### src/rtl/fractal_sync_tx_arb_pkg.sv
// Shared definitions for the fractal_sync tx response drain arbiter:
// output-register state encoding and the port-index width helper.
package fractal_sync_tx_arb_pkg;

  typedef enum logic {
    OUT_EMPTY = 1'b0,
    OUT_FULL  = 1'b1
  } out_state_e;

  // A single port still needs a 1-bit index so the port widths stay legal.
  function automatic int idx_width(input int n);
    return (n > 1) ? $clog2(n) : 1;
  endfunction

endpackage

### src/rtl/fractal_sync_tx_arb_if.sv
// FIFO-side and downstream-side signals of the tx drain arbiter.
// slave = arbiter view, master = the environment driving it.
interface fractal_sync_tx_arb_if #(
  parameter int  N_PORTS = 4,
  parameter type rsp_t   = logic
);
  localparam int IDX_W = fractal_sync_tx_arb_pkg::idx_width(N_PORTS);

  logic [N_PORTS-1:0] empty_i;
  rsp_t               rsp_i [N_PORTS];
  logic [N_PORTS-1:0] pop_o;
  logic [N_PORTS-1:0] en_mask_i;
  logic [N_PORTS-1:0] overflow_i;
  logic               clr_err_i;
  rsp_t               rsp_o;
  logic               valid_o;
  logic               ready_i;
  logic [IDX_W-1:0]   grant_idx_o;
  logic [N_PORTS-1:0] err_o;
  logic               busy_o;

  modport slave (
    input  empty_i, rsp_i, en_mask_i, overflow_i, clr_err_i, ready_i,
    output pop_o, rsp_o, valid_o, grant_idx_o, err_o, busy_o
  );

  modport master (
    output empty_i, rsp_i, en_mask_i, overflow_i, clr_err_i, ready_i,
    input  pop_o, rsp_o, valid_o, grant_idx_o, err_o, busy_o
  );

endinterface

### src/rtl/fractal_sync_tx_arb_rr.sv
// Combinational round-robin pick: first requester at or after ptr_i,
// wrapping modulo N_PORTS; returns one-hot grant and its index.
module fractal_sync_rr_arb
  import fractal_sync_tx_arb_pkg::*;
#(
  parameter int N_PORTS = 4,
  parameter int IDX_W   = idx_width(N_PORTS)
) (
  input  logic [N_PORTS-1:0] req_i,
  input  logic [IDX_W-1:0]   ptr_i,
  output logic [N_PORTS-1:0] gnt_o,
  output logic [IDX_W-1:0]   idx_o,
  output logic               valid_o
);

  logic [IDX_W-1:0] rot_idx [N_PORTS];

  for (genvar gi = 0; gi < N_PORTS; gi++) begin : g_rot
    assign rot_idx[gi] = IDX_W'((int'(ptr_i) + gi) % N_PORTS);
  end

  // Scan from the farthest offset down so the nearest requester wins.
  always_comb begin
    idx_o   = '0;
    valid_o = 1'b0;
    gnt_o   = '0;
    for (int i = N_PORTS - 1; i >= 0; i--) begin
      if (req_i[rot_idx[i]]) begin
        idx_o   = rot_idx[i];
        valid_o = 1'b1;
      end
    end
    if (valid_o) begin
      gnt_o[idx_o] = 1'b1;
    end
  end

endmodule

### src/rtl/fractal_sync_tx_arb.sv
// Round-robin drain of N tx response FIFOs into one valid/ready output
// register, plus sticky per-port overflow flags.
module fractal_sync_tx_arb
  import fractal_sync_tx_arb_pkg::*;
#(
  parameter type fsync_rsp_t = logic,
  parameter int  N_PORTS     = 4
) (
  input  logic                  clk_i,
  input  logic                  rst_ni,
  fractal_sync_tx_arb_if.slave  bus
);
  localparam int IDX_W = idx_width(N_PORTS);

  out_state_e         state_q, state_d;
  fsync_rsp_t         rsp_q, rsp_d;
  logic [IDX_W-1:0]   idx_q, idx_d;
  logic [IDX_W-1:0]   ptr_q, ptr_d;
  logic [N_PORTS-1:0] err_q, err_d;
  logic [N_PORTS-1:0] req, arb_gnt;
  logic [IDX_W-1:0]   arb_idx;
  logic               arb_valid, can_load, grant;

  assign req      = ~bus.empty_i & bus.en_mask_i;
  // A full register may reload in the cycle its entry is being accepted.
  assign can_load = (state_q == OUT_EMPTY) | bus.ready_i;
  assign grant    = rst_ni & can_load & arb_valid;

  fractal_sync_rr_arb #(
    .N_PORTS (N_PORTS),
    .IDX_W   (IDX_W)
  ) u_rr_arb (
    .req_i   (req),
    .ptr_i   (ptr_q),
    .gnt_o   (arb_gnt),
    .idx_o   (arb_idx),
    .valid_o (arb_valid)
  );

  always_comb begin
    state_d = state_q;
    rsp_d   = rsp_q;
    idx_d   = idx_q;
    ptr_d   = ptr_q;
    // Set beats clear for a port that overflows in the clearing cycle.
    err_d   = (bus.clr_err_i ? '0 : err_q) | bus.overflow_i;
    if (grant) begin
      state_d = OUT_FULL;
      rsp_d   = bus.rsp_i[arb_idx];
      idx_d   = arb_idx;
      ptr_d   = (int'(arb_idx) == N_PORTS - 1) ? '0 : arb_idx + IDX_W'(1);
    end else if (state_q == OUT_FULL && bus.ready_i) begin
      state_d = OUT_EMPTY;
    end
  end

  always_ff @(posedge clk_i) begin
    if (!rst_ni) begin
      state_q <= OUT_EMPTY;
      rsp_q   <= '0;
      idx_q   <= '0;
      ptr_q   <= '0;
      err_q   <= '0;
    end else begin
      state_q <= state_d;
      rsp_q   <= rsp_d;
      idx_q   <= idx_d;
      ptr_q   <= ptr_d;
      err_q   <= err_d;
    end
  end

  assign bus.pop_o       = grant ? arb_gnt : '0;
  assign bus.valid_o     = (state_q == OUT_FULL);
  assign bus.rsp_o       = rsp_q;
  assign bus.grant_idx_o = idx_q;
  assign bus.err_o       = err_q;
  assign bus.busy_o      = (state_q == OUT_FULL) | (|req);

endmodule
### src/flat_wrapper.sv
// flat-port wrapper written by rule: the top's interface ports become plain ports
module fractal_sync_tx_arb_flat import fractal_sync_tx_arb_pkg::*;
#(
  parameter type fsync_rsp_t = logic,
  parameter int  N_PORTS     = 4
)
  (clk_i, rst_ni, bus_empty_i, bus_rsp_i, bus_en_mask_i, bus_overflow_i, bus_clr_err_i, bus_ready_i, bus_pop_o, bus_rsp_o, bus_valid_o, bus_grant_idx_o, bus_err_o, bus_busy_o);
  fractal_sync_tx_arb_if #(.N_PORTS(N_PORTS)) bus_i ();
  input  logic clk_i;
  input  logic rst_ni;
  input wire logic [$bits(bus_i.empty_i)-1:0] bus_empty_i;
  input wire logic [$bits(bus_i.rsp_i)-1:0] bus_rsp_i;
  input wire logic [$bits(bus_i.en_mask_i)-1:0] bus_en_mask_i;
  input wire logic [$bits(bus_i.overflow_i)-1:0] bus_overflow_i;
  input wire logic [$bits(bus_i.clr_err_i)-1:0] bus_clr_err_i;
  input wire logic [$bits(bus_i.ready_i)-1:0] bus_ready_i;
  output wire logic [$bits(bus_i.pop_o)-1:0] bus_pop_o;
  output wire logic [$bits(bus_i.rsp_o)-1:0] bus_rsp_o;
  output wire logic [$bits(bus_i.valid_o)-1:0] bus_valid_o;
  output wire logic [$bits(bus_i.grant_idx_o)-1:0] bus_grant_idx_o;
  output wire logic [$bits(bus_i.err_o)-1:0] bus_err_o;
  output wire logic [$bits(bus_i.busy_o)-1:0] bus_busy_o;
  assign bus_i.empty_i = bus_empty_i;
  assign bus_i.rsp_i = {>>{bus_rsp_i}};
  assign bus_i.en_mask_i = bus_en_mask_i;
  assign bus_i.overflow_i = bus_overflow_i;
  assign bus_i.clr_err_i = bus_clr_err_i;
  assign bus_i.ready_i = bus_ready_i;
  assign bus_pop_o = bus_i.pop_o;
  assign bus_rsp_o = bus_i.rsp_o;
  assign bus_valid_o = bus_i.valid_o;
  assign bus_grant_idx_o = bus_i.grant_idx_o;
  assign bus_err_o = bus_i.err_o;
  assign bus_busy_o = bus_i.busy_o;
  fractal_sync_tx_arb #(.fsync_rsp_t(fsync_rsp_t), .N_PORTS(N_PORTS)) u_core (.clk_i(clk_i), .rst_ni(rst_ni), .bus(bus_i));
endmodule
### config.mk
export PLATFORM = ihp-sg13g2
export DESIGN_NAME = fractal_sync_tx_arb_flat
export DESIGN_NICKNAME = d
export VERILOG_FILES = /design/src/rtl/fractal_sync_tx_arb_pkg.sv /design/src/rtl/fractal_sync_tx_arb_if.sv /design/src/rtl/fractal_sync_tx_arb_rr.sv /design/src/rtl/fractal_sync_tx_arb.sv /design/src/flat_wrapper.sv
export SDC_FILE = /design/constraint.sdc
export NUM_CORES = 1
export LEC_CHECK = 0
export BUFFER_PORTS_ARGS = -buffer_cell sg13g2_buf_2
export CORE_AREA = 24 24 87 90
export CTS_CLUSTER_DIAMETER = 150
export DETAILED_ROUTE_END_ITERATION = 8
export DIE_AREA = 0 0 111 114
export PLACE_DENSITY_LB_ADDON = 0.15
export SYNTH_ARGS = -nofsm -noshare
export SYNTH_HDL_FRONTEND = slang
export SYNTH_SLANG_ARGS = --single-unit
### constraint.sdc
create_clock -name clk_i -period 1.7 [get_ports clk_i]
set_clock_uncertainty 0.05 [all_clocks]
set_input_delay 0.425 -clock clk_i [delete_from_list [all_inputs] [get_ports clk_i]]
set_output_delay 0.425 -clock clk_i [all_outputs]
set_load 0.05 [all_outputs]
==> qor.yml, run 1 <==
outcome:
  outcome: "finished, final reports clean"
critical_path:
  rrSetupSlack_ns: 0.49
  crit_family: "simple AND/OR/NAND/NOR gates"
  crit_type: "in2out"
  slowest_delay_ns: 0.17
  cp_data_arrival_time_ns: 1.19
  cp-start-kind: "input pin"
  path_buf_inv: 2
  crit_chain: "buf_2 > nor2b_2 > a21o_1 > o21ai_1 > nand2b_2 > nor2_2 > buf_8"
  cp_max_fo: 4
  crit_required_ns: 1.22
  crit_path_end_kind: "primary output"
  cp_slowest_cell: "nand2b_2"
floorplanning:
  start_util_pct: 27.9
  die_w_um: 111
  pin_count: 33
  die_area_um2: 12700
  tap_cells: 0
  core_area_um2: 3800
  fp-row-count: 16
  die_y_um: 114
synth:
  yosysWarnings: 1
  synth_commonest_cells: "dfrbpq_1, nor2_1, a21oi_1"
  syn_area_per_cell_um2: 16.1
  ys_seq_area_share_pct: 46.2
  netlist_area_um2: 1060
  yosys.area.top_type: "dfrbpq_1"
  synth.distinct_cells: 22
  syn_inst: 66
  yosys-top-cells-area: "dfrbpq_1, a21oi_1, nor2_1"
  ys_seq_elements: 10
  synth_most_common_cell: "dfrbpq_1"
  synth_top_area_share_pct: 46.2
  synth-main-ff-cell: "dfrbpq_1"
placement:
  port_buffers: 32
  dp_hpwl_mm: 2.18
  dp_slack_ns: -0.00866
  globalplace.congestion: 0.524
  placed_cell_area_um2: 1480
timing:
  finalMaxSlewViolations: 0
  rsz0062_at_grt: "yes"
  max_freq_mhz: 600
  fin_tns_setup_ns: 0
  post-route-min-period_ns: 1.67
  slew_headroom_pct: 92.6
  hold_viol: 0
  setup_ws_ns: 0.0341
  post-route-period-util_pct: 98.0
  setup_viol: 0
  tightest_slew_ns: 0.187
  drv_fanout: 0
detailed_routing:
  num_vias: 584
  wl_metal3_mm: 1.15
  wl_metal4_um: 0
  wl_per_cell_um: 21.4
  routed.top_layer: "Metal3"
  drtAntennaViolNets: 0
  firstDrtPassIters: 4
  drt_iter0_drc: 13
  viasPerCell: 4.95
  route.detailed.drc: 0
  postRouteWirelength_mm: 2.53
  drt-metal2-wl_mm: 1.38
power_and_ir_drop:
  pwr-share-seq_pct: 57.9
  swShare_pct: 24.0
  p_clk_share_pct: 13.7
  ir_drop_uv: 2700
  internal_power_uw: 462
  comb_power_share_pct: 28.4
  p_per_area_nw_per_um2: 374
  p_leak_uw: 0.144
  p_switching_uw: 146
final_layout:
  diodes: 0
  utilization_pct: 42.7
  drive_above_1_share_pct: 41.5
  finalNetCount: 140
  fin_area_um2: 1620
  areaGrowthSynthToFinish_pct: 53.0
clocking:
  clk_latency_ns: 0.16
  htree_levels: 1
  cts_tree: "done"
  cts_buffers: 3
  cts_hold_buffers: 0
  clockBufferDepth: 2
  cts_sinks: 10
  clkTransAtPathRegs_ns: 0.06
  root_buffer: "buf_2"
global_route:
  grt_pass1_vias: 629
  grt_max_degree: 9
  grt.total_usage_pct: 2.82
  antenna_found_initial: 0
  grt_first_pass_wirelength_mm: 3.82
  gr-total-overflow: 0
min_path:
  hold_path.class: "reg2reg"
job:
  cap_violations: 0
through the flow:
stage	instances	hold slack, ns	power [uW]
after floorplan	75	0.241	462
after global placement	114	0.254	514
after detailed placement	114	0.250	514
after CTS	117	0.266	597
after global routing	118	0.291	638
final	118	0.262	608
registers in the layout, indices dropped and copies added (netlist names):
register,count
u_core.bus.err_o,4
u_core.bus.grant_idx_o,2
u_core.bus.rsp_o,1
u_core.bus.valid_o,1
u_core.ptr_q,2
power groups by stage:
stage	logic (uW)	clock network [uW]	registers, uW
2_1_floorplan	83.7	0	378
3_3_place_gp	157	0	357
3_5_place_dp	157	0	357
4_1_cts	157	87.7	352
5_1_grt	187	97.5	353
6_report	173	83.3	352
layer usage:
metal / global-route usage, % / vias to the layer above
Metal1: - / 329
Metal2: 6.52 / 255
Metal5: 0 / -
Metal3: 4.94 / 0
Metal4: 0 / 0
timing repair:
action                                  CTS  global route
gates resized for setup                   0            15
setup buffers                             0             1
pin swaps                                 0             4
endpoints found under the setup margin    2             5
worst register-to-register path: stages (launching register included):
cell,delay (ns)
dfrbpq_1,0.22
nand3b_1,0.12
buf_1,0.09
a21o_1,0.11
nand3_1,0.05
buf_4,0.12
mux4_1,0.22
mux2_1,0.12
final cells by class:
cell class,instances,area [um2]
repair buffers,41,461
fillers,249,2180
clock buffers,3,27.2
flip-flops and latches,10,490
multi-input cells,50,552
inverters,4,21.8
tie cells,10,72.6
layout by cell type (no fill, tap or decap):
cell,n
a21o_1,2
a21oi_1,7
a22oi_1,2
and2_1,1
and3_1,1
buf_1,6
buf_16,1
buf_2,32
buf_4,1
buf_8,4
dfrbpq_1,10
inv_1,4
mux2_1,2
mux4_1,1
nand2_1,3
nand2_2,1
nand2b_1,4
nand2b_2,1
nand3_1,2
nand3b_1,1
nor2_1,6
nor2_2,3
nor2b_1,2
nor2b_2,5
nor4_2,1
o21ai_1,4
tiehi,10
xor2_1,1
path summary, 6_finish.rpt:
kind                                     startpoint                  end  depth (start not counted)
worst min-delay path            u_core.bus.err_o[0]  u_core.bus.err_o[0]                          2
worst max register to register      u_core.ptr_q[1]     u_core.bus.rsp_o                          7
worst min register to register  u_core.bus.err_o[0]  u_core.bus.err_o[0]                          2
worst max-delay path               bus_en_mask_i[2]         bus_pop_o[3]                          7
cell families (layout without fill, tap and decap cells):
logic type	after synthesis	count (layout)	share of synthesized area, %
AO/OA/AOI/OAI	15	15	13.8
XOR/XNOR	1	1	1.37
buffers and inverters	5	48	3.42
flip-flops	10	10	46.2
multiplexers	3	3	7.01
other	1	10	0.684
AND/OR/NAND/NOR	31	31	27.5
(Power assumes the default switching activity.)
==> inputs of run 2 (changes only) <==
--- a/config.mk
+++ b/config.mk
@@ -6,11 +6,13 @@
 export NUM_CORES = 1
 export LEC_CHECK = 0
 export BUFFER_PORTS_ARGS = -buffer_cell sg13g2_buf_2
+export CAP_MARGIN = 0
 export CORE_AREA = 24 24 87 90
 export CTS_CLUSTER_DIAMETER = 150
 export DETAILED_ROUTE_END_ITERATION = 8
 export DIE_AREA = 0 0 111 114
 export PLACE_DENSITY_LB_ADDON = 0.15
+export REMOVE_ABC_BUFFERS = 1
 export SYNTH_ARGS = -nofsm -noshare
 export SYNTH_HDL_FRONTEND = slang
 export SYNTH_SLANG_ARGS = --single-unit
==> run 2 against run 1 <==
  * First-iteration DRC count is 54% lower
  * Hold slack better by 0.0023 ns
  * Clock-buffer cell count stayed put
  * Core utilization is 1.1 points higher
  * Global-route usage hardly changed
  * Clock power is 2.9% higher
  * Register-to-register slack worse by 0.08 ns
  * Critical path type unchanged
  * Sequential cell count stayed put
  * Maximum frequency hardly changed
  * Largest power group unchanged
  * Final cell count is 5.1% higher
  * Critical endpoint unchanged
==> qor.yml, run 2 (synthesis gave the netlist of run 1 again) <==
outcome:
  outcome: "finished, final reports clean"  # unchanged
critical_path:
  cp-start-kind: "input pin"  # unchanged
  path_buf_inv: 2  # unchanged
  crit_path_end_kind: "primary output"  # unchanged
  crit_chain: "buf_2 > nor2b_2 > and3_1 > o21ai_1 > nand2b_2 > nor2_2 > buf_8"  # was buf_2 > nor2b_2 > a21o_1 > o21ai_1 > nand2b_2 > nor2_2 > buf_8
  crit_type: "in2out"  # unchanged
  slowest_delay_ns: 0.16  # was 0.17 ns
  cp_max_fo: 5  # was 4
  cp_data_arrival_time_ns: 1.19  # about the same
  crit_required_ns: 1.22  # about the same
  crit_family: "simple AND/OR/NAND/NOR gates"  # unchanged
  cp_slowest_cell: "nand2b_2"  # unchanged
timing:
  post-route-period-util_pct: 98.0  # about the same
  post-route-min-period_ns: 1.67  # about the same
  hold_viol: 0  # unchanged
  drv_fanout: 0  # unchanged
  rsz0062_at_grt: "yes"  # unchanged
  finalMaxSlewViolations: 0  # unchanged
  setup_viol: 0  # unchanged
  slew_headroom_pct: 92.6  # about the same
  max_freq_mhz: 600  # about the same
  fin_hold_ws_ns: 0.264  # was 0.262 ns
  tightest_slew_ns: 0.187  # about the same
floorplanning:
  die_area_um2: 12700  # unchanged
  tap_cells: 0  # unchanged
  die_y_um: 114  # unchanged
  die_w_um: 111  # unchanged
  pin_count: 33  # unchanged
  core_area_um2: 3800  # unchanged
  fp-row-count: 16  # unchanged
  start_util_pct: 27.9  # unchanged
clocking:
  clockBufferDepth: 2  # unchanged
  cts_sinks: 10  # unchanged
  clkTransAtPathRegs_ns: 0.06  # about the same
  cts_tree: "done"  # unchanged
  htree_levels: 1  # unchanged
  cts_buffers: 3  # unchanged
  cts_hold_buffers: 0  # unchanged
  root_buffer: "buf_2"  # unchanged
  clk_latency_ns: 0.16  # about the same
global_route:
  antenna_found_initial: 0  # unchanged
  grt_first_pass_wirelength_mm: 3.61  # was 3.82 mm
  grt.total_usage_pct: 2.81  # was 2.82%
  grt_max_degree: 9  # unchanged
  grt_pass1_vias: 550  # was 629
  gr-total-overflow: 0  # unchanged
detailed_routing:
  firstDrtPassIters: 2  # was 4
  route.detailed.drc: 0  # unchanged
  postRouteWirelength_mm: 2.73  # was 2.53 mm
  num_vias: 588  # was 584
  viasPerCell: 4.74  # was 4.95
  drt_iter0_drc: 6  # was 13
  wl_per_cell_um: 22.0  # was 21.4 um
  drtAntennaViolNets: 0  # unchanged
job:
  cap_violations: 0  # unchanged
final_layout:
  final_cells: 124  # was 118
  diodes: 0  # unchanged
  finalNetCount: 146  # was 140
  layout_commonest_cell: "buf_2"  # unchanged
  drive_above_1_share_pct: 38.7  # was 41.5%
  areaGrowthSynthToFinish_pct: 56.9  # was 53.0%
  largest_register_ffs: 4  # unchanged
  layout_common_cells: "buf_2, buf_1, dfrbpq_1, tiehi, a21oi_1"  # was buf_2, dfrbpq_1, tiehi, a21oi_1
power_and_ir_drop:
  p_per_area_nw_per_um2: 369  # was 374 nW/um2
  ir_drop_uv: 1530  # was 2700 uV
  p_leak_uw: 0.141  # was 0.144 uW
min_path:
  hold_path.class: "reg2reg"  # unchanged
placement:
  dp_hpwl_mm: 2.21  # was 2.18 mm
  port_buffers: 32  # unchanged
  globalplace.congestion: 0.517  # was 0.524
  place_inst: 113  # was 114
-- run 2: changes by cell type in the layout (fill, tap and decap cells not counted) --
cell	previous run	this run
buf_2	32	31
buf_1	6	13
-- run 2: layout make-up --
type	count	area, um2
sequential	10	490
clock buffer	3	27.2
multi-input combinational	50	552
fill	257	2140
tie	10	72.6
timing repair buffer	47	503
inverter	4	21.8
-- run 2: worst reg2reg max path: cells and delay by family, from the launching register on --
kind / cells / stage delay (ns)
buffers and inverters: 3 / 0.30
multiplexers: 2 / 0.35
AO/OA/AOI/OAI: 1 / 0.11
AND/OR/NAND/NOR: 2 / 0.17
flip-flops: 1 / 0.21
-- run 2: timing repair --
action                     in CTS  in global routing
resized for setup               2                 15
pin swaps                       0                  5
setup endpoints to repair       2                  4
setup buffers                   3                  5
-- run 2: power by group --
group	switching [uW]	internal [uW]
Clock	50.4	35.2
Sequential	8.70	343
Combinational	91.7	86.4
-- run 2: per-layer routing --
metal   up-vias  GRT usage, %  routed length, um
Metal1      338             -                  -
Metal2      248          6.44               1440
Metal3        2          4.97               1280
Metal4        0             0                  8
Metal5        -             0                  0
-- run 2: metrics by stage --
stage	utilization (%)	area (um2)	power [uW]	setup slack, ns	TNS (ns)
floorplan	-	1110	457	-0.0437	-0.132
global placement	38.2	1450	508	-0.00787	-0.0104
detailed placement	38.2	1450	509	-0.0189	-0.0348
CTS	39.8	1510	597	-0.00610	-0.00795
global route	43.8	1670	644	-0.0482	-0.166
finish	43.8	1670	615	0.0346	0
-- run 2: path summary, 6_finish.rpt --
| check | from | to | slack (ns) | depth (start not counted) |
|---|---|---|---|---|
| max | bus_en_mask_i[2] | bus_pop_o[3] | 0.03 | 7 |
| min | u_core.bus.err_o[0] | u_core.bus.err_o[0] | 0.26 | 2 |
| max reg2reg | u_core.ptr_q[1] | u_core.bus.rsp_o | 0.41 | 8 |
| min reg2reg | u_core.bus.err_o[0] | u_core.bus.err_o[0] | 0.26 | 2 |
==> inputs of run 3 (changes only) <==
--- a/config.mk
+++ b/config.mk
@@ -11,7 +11,6 @@
 export CTS_CLUSTER_DIAMETER = 150
 export DETAILED_ROUTE_END_ITERATION = 8
 export DIE_AREA = 0 0 111 114
-export PLACE_DENSITY_LB_ADDON = 0.15
 export REMOVE_ABC_BUFFERS = 1
 export SYNTH_ARGS = -nofsm -noshare
 export SYNTH_HDL_FRONTEND = slang
==> run 3 against run 2 <==
  * Clock-buffer cell count did not move
  * Final cell count fell by 8.1%
  * Register-to-register slack improved by 0.03 ns
  * Sequential share of layout area rose by 3.3 points
  * Global-route usage rose by 0.20 points
  * Highest routed layer unchanged
  * Critical endpoint is now bus_pop_o[2]
==> qor.yml, run 3 (synthesis gave the netlist of run 1 again) <==
clocking:
  clkTransAtPathRegs_ns: 0.06  # about the same
  clockBufferDepth: 2  # unchanged
  cts_tree: "done"  # unchanged
  clk_latency_ns: 0.16  # about the same
  htree_levels: 1  # unchanged
  cts_sinks: 10  # unchanged
  root_buffer: "buf_2"  # unchanged
  cts_hold_buffers: 0  # unchanged
  cts_buffers: 3  # unchanged
power_and_ir_drop:
  finalPower_uw: 591  # was 615 uW
  p_per_area_nw_per_um2: 394  # was 369 nW/um2
  p_leak_uw: 0.146  # was 0.141 uW
  ir_drop_uv: 1290  # was 1530 uV
final_layout:
  drive_above_1_share_pct: 37.7  # was 38.7%
  layout_commonest_cell: "buf_2"  # unchanged
  utilization_pct: 39.4  # was 43.8%
  diodes: 0  # unchanged
  largest_register_ffs: 4  # unchanged
  layout_common_cells: "buf_2, dfrbpq_1, tiehi, nor2_1, a21oi_1"  # was buf_2, buf_1, dfrbpq_1, tiehi, a21oi_1
  areaGrowthSynthToFinish_pct: 41.2  # was 56.9%
  finalNetCount: 136  # was 146
floorplanning:
  core_area_um2: 3800  # unchanged
  die_area_um2: 12700  # unchanged
  pin_count: 33  # unchanged
  fp-row-count: 16  # unchanged
  start_util_pct: 27.9  # unchanged
  die_w_um: 111  # unchanged
  die_y_um: 114  # unchanged
  tap_cells: 0  # unchanged
outcome:
  outcome: "finished, final reports clean"  # unchanged
critical_path:
  reg2reg_depth: 6  # was 8
  cp_max_fo: 5  # unchanged
  cp-start-kind: "input pin"  # unchanged
  cp_data_arrival_time_ns: 1.19  # about the same
  crit_family: "simple AND/OR/NAND/NOR gates"  # unchanged
  cp_slowest_cell: "and3_1"  # was nand2b_2
  crit_chain: "buf_2 > nor2b_2 > and3_1 > o21ai_1 > nand2b_2 > nor2b_1 > buf_4"  # was buf_2 > nor2b_2 > and3_1 > o21ai_1 > nand2b_2 > nor2_2 > buf_8
  crit_required_ns: 1.22  # about the same
  crit_path_end_kind: "primary output"  # unchanged
  slowest_delay_ns: 0.14  # was 0.16 ns
  cp.depth: 7  # unchanged
  path_buf_inv: 2  # unchanged
  crit_type: "in2out"  # unchanged
global_route:
  gr-total-overflow: 0  # unchanged
  grt_pass1_vias: 608  # was 550
  grt.total_usage_pct: 3.01  # was 2.81%
  grt_max_degree: 9  # unchanged
  antenna_found_initial: 0  # unchanged
  grt_first_pass_wirelength_mm: 3.98  # was 3.61 mm
detailed_routing:
  drt-metal2-wl_mm: 1.17  # was 1.44 mm
  firstDrtPassIters: 3  # was 2
  drtAntennaViolNets: 0  # unchanged
  num_vias: 580  # was 588
  wl_per_cell_um: 23.6  # was 22.0 um
  wl_metal3_mm: 1.52  # was 1.28 mm
  wl_metal4_um: 13  # was 8 um
  postRouteWirelength_mm: 2.70  # was 2.73 mm
  route.detailed.drc: 0  # unchanged
  drt_iter0_drc: 34  # was 6
  viasPerCell: 5.09  # was 4.74
placement:
  globalplace.congestion: 0.558  # was 0.517
  port_buffers: 32  # unchanged
timing:
  hold_viol: 0  # unchanged
  drv_fanout: 0  # unchanged
  finalMaxSlewViolations: 0  # unchanged
  tightest_slew_ns: 0.173  # was 0.187 ns
  max_freq_mhz: 599  # was 600 MHz
  slew_headroom_pct: 93.1  # was 92.6%
  post-route-min-period_ns: 1.67  # about the same
  setup_viol: 0  # unchanged
  post-route-period-util_pct: 98.2  # was 98.0%
  rsz0062_at_grt: "yes"  # unchanged
job:
  cap_violations: 0  # unchanged
min_path:
  hold_path.class: "reg2reg"  # unchanged
  hold_depth: 2  # unchanged
run 3: cell count changes in the layout (fill, tap and decap cells not counted), sizes merged:
cell,previous run,this run
buf,50,40
run 3: path summary, 6_finish.rpt:
path / start / endpoint / slack [ns]
max: bus_en_mask_i[2] / bus_pop_o[2] / 0.03
min: u_core.bus.grant_idx_o[1] / u_core.bus.grant_idx_o[1] / 0.27
min reg2reg: u_core.bus.grant_idx_o[1] / u_core.bus.grant_idx_o[1] / 0.27
max reg2reg: u_core.ptr_q[1] / u_core.bus.rsp_o / 0.44
run 3: routing by layer:
metal | part of all wire, % | up-vias | track usage, %
Metal1 | - | 319 | -
Metal2 | 43 | 259 | 6.21
Metal3 | 56 | 2 | 5.83
Metal4 | 0.48 | 0 | 0
Metal5 | 0 | - | 0
run 3: layout make-up:
cell class / instances / area [um2]
inverter: 4 / 21.8
fill: 273 / 2300
timing repair buffer: 37 / 350
tie: 10 / 72.6
sequential: 10 / 490
multi-input combinational: 50 / 537
clock buffer: 3 / 27.2
run 3: timing repair:
action,CTS,global route
setup buffers,0,1
endpoints found under the setup margin,1,4
gates resized for setup,1,6
run 3: worst register-to-register path, delay by kind of cell (launching register included):
kind / cells / stage delay (ns)
mux: 2 / 0.37
compound gates: 1 / 0.14
buf+inv: 1 / 0.17
simple gates: 2 / 0.21
flops: 1 / 0.22
run 3: per-stage QoR:
stage / setup TNS [ns] / setup WS [ns] / hold WS (ns) / instance area (um2) / instances
after floorplan: -0.132 / -0.0437 / 0.241 / 1110 / 74
after global placement: 0 / 0.0484 / 0.244 / 1430 / 110
after detailed placement: -0.00306 / -0.00306 / 0.251 / 1430 / 110
after CTS: 0 / 0.00835 / 0.272 / 1460 / 113
after global routing: -0.138 / -0.0364 / 0.300 / 1500 / 114
final: 0 / 0.0314 / 0.269 / 1500 / 114
run 3: report_power, final:
part / internal (uW) / total, uW / switching [uW]
combinational: 67.9 / 156 / 87.8
sequential: 343 / 352 / 8.92
clock: 35.1 / 83.6 / 48.3
total: 446 / 591 / 145
